**config.mk**
```make
export PLATFORM = ihp-sg13g2
export DESIGN_NAME = ein_tx_loader
export DESIGN_NICKNAME = d
export VERILOG_FILES = /design/src/rtl/ein_pkg.sv /design/src/rtl/ein_byte_fifo.sv /design/src/rtl/ein_tx_loader.sv
export SDC_FILE = /design/constraint.sdc
export NUM_CORES = 2
export LEC_CHECK = 0
export BUFFER_PORTS_ARGS = -buffer_cell sg13g2_buf_1
export CAP_MARGIN = 20
export CORE_ASPECT_RATIO = 1.4
export CORE_MARGIN = 20
export CORE_UTILIZATION = 60
export DETAILED_ROUTE_END_ITERATION = 10
export PLACE_DENSITY = 0.86
export SYNTH_ARGS = -nofsm -noshare
export SYNTH_HDL_FRONTEND = slang
export SYNTH_SLANG_ARGS = --single-unit
```
**constraint.sdc**
```tcl
create_clock -name clk -period 2.3 [get_ports clk]
set_input_delay 0 -clock clk [delete_from_list [all_inputs] [get_ports clk]]
set_output_delay 0 -clock clk [all_outputs]
set_load 0.01 [all_outputs]
```
**src/rtl/ein_pkg.sv**
```systemverilog
// ---------------------------------------------------------------------------
// ein_pkg
// Shared definitions for the EIN transmit loader: the loader FSM state
// encoding, the byte width, and the host beat bundle.
// ---------------------------------------------------------------------------
package ein_pkg;

    localparam int EIN_BYTE_W = 8;

    // Loader FSM states. FILL collects a fragment, ARM launches it,
    // DRAIN waits for the transmitter to empty the FIFO, GUARD holds off
    // refill while the transmitter samples fifo_empty/fragment.
    typedef enum logic [1:0] {
        ST_FILL  = 2'd0,
        ST_ARM   = 2'd1,
        ST_DRAIN = 2'd2,
        ST_GUARD = 2'd3
    } ein_state_e;

    // One host beat as seen on the input stream.
    typedef struct packed {
        logic [EIN_BYTE_W-1:0] data;
        logic                  last;
        logic                  more;
    } ein_req_t;

endpackage

```
**src/rtl/ein_byte_fifo.sv**
```systemverilog
// ---------------------------------------------------------------------------
// ein_byte_fifo
// First-word-fall-through byte FIFO. The head byte is a combinational read
// of memory at the read pointer and reads as zero while empty.
//
// Ports:
//   clk, resetn      clock, async active-low reset (pointers/count only)
//   clear            synchronous clear; wins over write and read
//   wr_en, wr_data   push request and byte
//   rd_en            pop request (ignored while empty)
//   rd_data          head byte, 0 when empty
//   empty, full      occupancy flags from the registered count
//   count_nxt        occupancy after the current edge
// ---------------------------------------------------------------------------
module ein_byte_fifo #(
    parameter int DEPTH      = 256,
    parameter int DEPTH_LOG2 = 8,
    parameter int W          = 8
) (
    input  logic                  clk,
    input  logic                  resetn,
    input  logic                  clear,
    input  logic                  wr_en,
    input  logic [W-1:0]          wr_data,
    input  logic                  rd_en,
    output logic [W-1:0]          rd_data,
    output logic                  empty,
    output logic                  full,
    output logic [DEPTH_LOG2:0]   count_nxt
);

    localparam logic [DEPTH_LOG2:0] FULL_CNT = (DEPTH_LOG2+1)'(DEPTH);

    logic [W-1:0]            mem [DEPTH];
    logic [DEPTH_LOG2-1:0]   wr_ptr;
    logic [DEPTH_LOG2-1:0]   rd_ptr;
    logic [DEPTH_LOG2:0]     count;
    logic                    do_wr;
    logic                    do_rd;

    assign empty = (count == '0);
    assign full  = (count == FULL_CNT);

    // A write into a full FIFO is allowed when the head leaves in the
    // same cycle; the freed slot is the one being written.
    assign do_rd = rd_en && !empty;
    assign do_wr = wr_en && (!full || do_rd);

    assign rd_data = empty ? '0 : mem[rd_ptr];

    always_comb begin
        count_nxt = count;
        if (clear)
            count_nxt = '0;
        else if (do_wr && !do_rd)
            count_nxt = count + 1'b1;
        else if (do_rd && !do_wr)
            count_nxt = count - 1'b1;
    end

    always_ff @(posedge clk or negedge resetn) begin
        if (!resetn) begin
            wr_ptr <= '0;
            rd_ptr <= '0;
            count  <= '0;
        end else begin
            count <= count_nxt;
            if (clear) begin
                wr_ptr <= '0;
                rd_ptr <= '0;
            end else begin
                if (do_wr) wr_ptr <= wr_ptr + 1'b1;
                if (do_rd) rd_ptr <= rd_ptr + 1'b1;
            end
        end
    end

    // Storage carries no reset; stale contents are masked by empty.
    always_ff @(posedge clk) begin
        if (do_wr && !clear)
            mem[wr_ptr] <= wr_data;
    end

endmodule

```
**src/rtl/ein_tx_loader.sv**
```systemverilog
// ---------------------------------------------------------------------------
// ein_tx_loader
// Store-and-forward loader in front of the EIN serial transmitter. Buffers
// exactly one fragment, launches it with a one-cycle start_tx, waits for the
// transmitter to drain it, then holds off refill for GUARD cycles so the
// transmitter's end-of-data sampling never sees bytes of the next fragment.
//
// Ports:
//   clk, resetn                 clock, async active-low reset
//   in_data/in_valid/in_ready   host byte stream
//   in_last, in_more            end-of-fragment marker and "more follow"
//   flush                       synchronous clear of FIFO and FSM
//   fifo_din, fifo_RE           FWFT head byte and pop strobe
//   fifo_empty                  FIFO holds no bytes
//   fragment                    loaded/sent fragment is not last of frame
//   start_tx                    one-cycle launch pulse
//   tx_active                   high in ARM and DRAIN
//   overflow, underflow         sticky error flags (survive flush)
// ---------------------------------------------------------------------------
module ein_tx_loader
    import ein_pkg::*;
#(
    parameter int DEPTH      = 256,
    parameter int DEPTH_LOG2 = 8,
    parameter int GUARD      = 4
) (
    input  logic                  clk,
    input  logic                  resetn,
    input  logic [EIN_BYTE_W-1:0] in_data,
    input  logic                  in_valid,
    output logic                  in_ready,
    input  logic                  in_last,
    input  logic                  in_more,
    input  logic                  flush,
    output logic [EIN_BYTE_W-1:0] fifo_din,
    input  logic                  fifo_RE,
    output logic                  fifo_empty,
    output logic                  fragment,
    output logic                  start_tx,
    output logic                  tx_active,
    output logic                  overflow,
    output logic                  underflow
);

    localparam logic [DEPTH_LOG2:0] FULL_CNT = (DEPTH_LOG2+1)'(DEPTH);
    localparam int                  GW       = $clog2(GUARD);

    ein_state_e            state;
    logic [GW-1:0]         gcnt;
    ein_req_t              req;
    logic                  push;
    logic                  fifo_full;
    logic [DEPTH_LOG2:0]   cnt_nxt;

    assign req  = '{data: in_data, last: in_last, more: in_more};

    // in_ready is itself a register that is only high in FILL with room,
    // so the handshake has no combinational dependency on in_valid.
    assign push = in_valid && in_ready && !fifo_full;

    ein_byte_fifo #(
        .DEPTH      (DEPTH),
        .DEPTH_LOG2 (DEPTH_LOG2),
        .W          (EIN_BYTE_W)
    ) u_fifo (
        .clk        (clk),
        .resetn     (resetn),
        .clear      (flush),
        .wr_en      (push),
        .wr_data    (req.data),
        .rd_en      (fifo_RE),
        .rd_data    (fifo_din),
        .empty      (fifo_empty),
        .full       (fifo_full),
        .count_nxt  (cnt_nxt)
    );

    // All outputs are registered and updated alongside the state so that
    // they always reflect the state being entered.
    always_ff @(posedge clk or negedge resetn) begin
        if (!resetn) begin
            state     <= ST_FILL;
            gcnt      <= '0;
            in_ready  <= 1'b0;
            start_tx  <= 1'b0;
            tx_active <= 1'b0;
            fragment  <= 1'b0;
            overflow  <= 1'b0;
            underflow <= 1'b0;
        end else if (flush) begin
            state     <= ST_FILL;
            gcnt      <= '0;
            in_ready  <= 1'b1;
            start_tx  <= 1'b0;
            tx_active <= 1'b0;
            fragment  <= 1'b0;
        end else begin
            start_tx <= 1'b0;
            if (fifo_RE && fifo_empty)
                underflow <= 1'b1;

            case (state)
                ST_FILL: begin
                    // in_last wins when the last byte also fills the FIFO:
                    // that fragment fitted exactly and is not a split.
                    if (push && (req.last || cnt_nxt == FULL_CNT)) begin
                        fragment  <= req.last ? req.more : 1'b1;
                        if (!req.last)
                            overflow <= 1'b1;
                        state     <= ST_ARM;
                        start_tx  <= 1'b1;
                        tx_active <= 1'b1;
                        in_ready  <= 1'b0;
                    end else begin
                        in_ready <= (cnt_nxt < FULL_CNT);
                    end
                end
                ST_ARM: begin
                    state <= ST_DRAIN;
                end
                ST_DRAIN: begin
                    if (fifo_empty) begin
                        state     <= ST_GUARD;
                        tx_active <= 1'b0;
                        gcnt      <= '0;
                    end
                end
                ST_GUARD: begin
                    if (gcnt == GW'(GUARD-1)) begin
                        state    <= ST_FILL;
                        in_ready <= (cnt_nxt < FULL_CNT);
                    end else begin
                        gcnt <= gcnt + 1'b1;
                    end
                end
                default: begin
                    state <= ST_FILL;
                end
            endcase
        end
    end

endmodule

```
==> metrics <==
Buf/Inv on CP 5; slew margin rel. 69.0%; grt total ovfl 0; XOR/XNOR Fraction of Synth Area 0.171%; syn avg cell area approximately 28 um^2; area of placed instances 196000 um^2; TritonCTS clock tree done; vias in the first global route 64.0k; Cell variety after synth 44; Yosys reg bits around 2.1k; largest net degree at the start of global routing 17; register area 102000 um^2; Worst EP required 2.30 ns; max-fanout violation count 1; Crit path largest cell delay roughly 0.32 ns; post-route design area 214000 um^2; final worst slack -0.508 ns; Detailed Place HPWL 286000 um; area occupied by multi-input gates 68400 um^2; failing checks max-fanout violations, negative setup slack; commonest cells after routing, fill and taps aside 2098 x mux2_1, 2081 x dfrbpq_1, 2048 x tiehi; Max Slew Vio Count 0; drt via density 6.93; PwrDens about 460 nW/um^2; P_sw around 17000 uW; Tightest Pin Transition 0.778 ns; # diodes 0; total wire length between 300000 and 400000 um; fin crit share 122%; CP max-delay cell o21ai_1; Tap Count 0; power share of the combinational group between 15 and 20%; hold_ws 0.103 ns; number of I/O pins 30; Max Freq 0.356 GHz; hold path cells 3; reg2reg path depth 9; Largest delay share family, worst path compound AO/OA/AOI/OAI gates; simple-gate share of the synthesized area ~2.9%; Die Y-Extent 686 um; final core occ 72.2%; Mapped Cells ~6.5k; final net count approximately 9k; Hold Crit Class in2reg; compound-cell area share of the yosys netlist 1.40%; Iter 0 DRT Violations 5348; Max-cap violations 0; CP endpoint kind output port; initial core utilization 60.4%; WL per Instance roughly 43 um; DR WL Metal4 around 32000 um; Seq/Total Area, Yosys a little under three fifths; setup_tns -2.62 ns; die area about 340000 um^2; status finished, violations left; CTS Root Cell buf_16; Final ANT Viol Nets 0; RSZ-0062 raised after global routing yes; core area 296000 um^2; Tmin final about 2.8 ns; Fin Clk Skew 0.0184 ns; DRT Pass-1 Iters 5; synthesis-to-layout area growth 19.5%; maximum vdd drop approximately 0.010 V; internal power 82000 uW; share of layout cells above drive strength 1 10.2%; Clock transition at path regs about 0.02 ns; Final Hold Fails 0; latest clock arrival within the worst-skew pair 0.46 ns; most common cell after layout, fill and taps aside mux2_1; Post-route DRC 0; Max FO, Critical Path 8; TritonCTS Buffers between 300 and 400; fill count 10.5k; pre-CTS WS -0.389 ns; Buffers on Ports 29; initial antenna violation count 4; Metal3 wire len 149000 um; H-tree depth 6; Levels on crit path 11; CP Cell Sequence buf_16 -> buf_4 -> buf_4 -> buf_2 -> mux4_1 -> mux4_1 -> a22oi_1 -> a21oi_2 -> o21ai_1 -> o21ai_1 -> buf_2; total clock sinks 2083; GRT Total Usage between 10% and 20%; synthesized area 179000 um^2; chip width 501 um; Final Setup Violations 8; CTS Buffer Depth 4; Pleak 6.98 uW; Worst Path Arrival 2.81 ns; row count 170; first-pass GRT wire length 559000 um; via count about 64k; Main synth FF type dfrbpq_1; multiplexer area fraction after synthesis 33.6%; Yosys warning total 1; clock power share 34.2%; Startpoint Class register; GPL Wtd Cong around 0.52; sw frac 17.3%; sequential power share between 50% and 60%; DRT Metal2 WL roughly 210000 um; main combinational cell family by area after synthesis multiplexers; WS Path Type reg2out
## flip-flops by register name, summed over array words and instances, names as in the netlist
name           flops
start_tx           1
tx_active          1
u_fifo.rd_ptr      8
state              2
u_fifo.count       9
u_fifo.wr_ptr      8
u_fifo.mem      2048
fragment           1
overflow           1
gcnt               2
underflow          1
in_ready           1
## routing by layer
| layer | GRT usage (%) | vias to the layer above | share of wire, % |
|---|---|---|---|
| Metal4 | 1.90 | 122 | 8.2 |
| Metal5 | 0.129 | - | 0.46 |
| Metal1 | - | 29292 | - |
| Metal2 | 37.5 | 31226 | 54 |
| Metal3 | 19.4 | 2972 | 38 |
## per-stage QoR
step	power, uW	cells
4_1_cts	98300	9161
6_report	99200	9184
3_3_place_gp	64400	8783
2_1_floorplan	61900	8530
3_5_place_dp	64500	8783
5_1_grt	101000	9184
## layout make-up
class	count	area share (%)
repair buffers	1097	5.61
tie cells	2048	6.96
flip-flops and latches	2083	47.8
clock buffers	358	7.60
multi-input cells	3574	32.0
inverters	24	0.0671
## tightest hold or removal path, delay by kind of cell
kind     cells  cell delay, ns
mux          1            0.12
buf+inv      2            0.39
## synthesized netlist by cell type, types with 6 or more instances
library cell	instances	share of area [%]
a21oi_1	49	0.25
a221oi_1	26	0.21
a22oi_1	52	0.32
and2_1	16	0.081
buf_1	329	1.3
buf_2	225	1.1
buf_4	212	1.7
buf_8	30	0.40
dfrbpq_1	2083	57
inv_1	22	0.067
mux2_1	2105	21
mux4_1	575	12
nand2_1	244	0.99
nand2_2	14	0.085
nand2b_1	67	0.34
nand3_1	29	0.15
nand4_1	13	0.079
nor2_1	167	0.68
nor2b_1	13	0.066
nor3_1	12	0.061
nor3_2	6	0.055
nor4_2	6	0.073
o21ai_1	110	0.56
or2_1	14	0.071
xnor2_1	15	0.12
xor2_1	6	0.049
## cells by family after synthesis
family,Yosys count
buffers and inverters,825
and+or+nand+nor,626
muxes,2681
xor gates and xnor gates,21
AOI/OAI and AO/OA,246
DFF,2083
other,1
## path summary, 6_finish.rpt
| path | startpoint | end | slack (ns) |
|---|---|---|---|
| worst min register to register | overflow | overflow | 0.28 |
| worst max-delay path | u_fifo.rd_ptr[0] | fifo_din[2] | -0.51 |
| min in group asynchronous | resetn | u_fifo.wr_ptr[4] | 0.38 |
| worst max register to register | u_fifo.count[5] | u_fifo.mem[95][1] | 0.10 |
| worst min-delay path | in_data[4] | u_fifo.mem[177][4] | 0.10 |
| max in group asynchronous | resetn | u_fifo.count[8] | 1.39 |
## what timing repair did
item / in CTS / in global routing
gates resized for setup: 112 / 105
endpoints found under the setup margin: 71 / 385
setup buffers: 9 / 23
hold buffers: 12 / 0
pin swaps: 15 / 30
hold endpoints to repair: 45 / 0
## power by group through the flow
stage / Sequential [uW] / Combinational (uW) / Clock, uW
final: 49600 / 15600 / 33900
after global routing: 49600 / 16100 / 34900
after CTS: 49600 / 15000 / 33700
after detailed placement: 50000 / 14500 / 0
after global placement: 50000 / 14400 / 0
after floorplan: 50000 / 11900 / 0
Note: power is estimated with default switching activity, not from simulation.
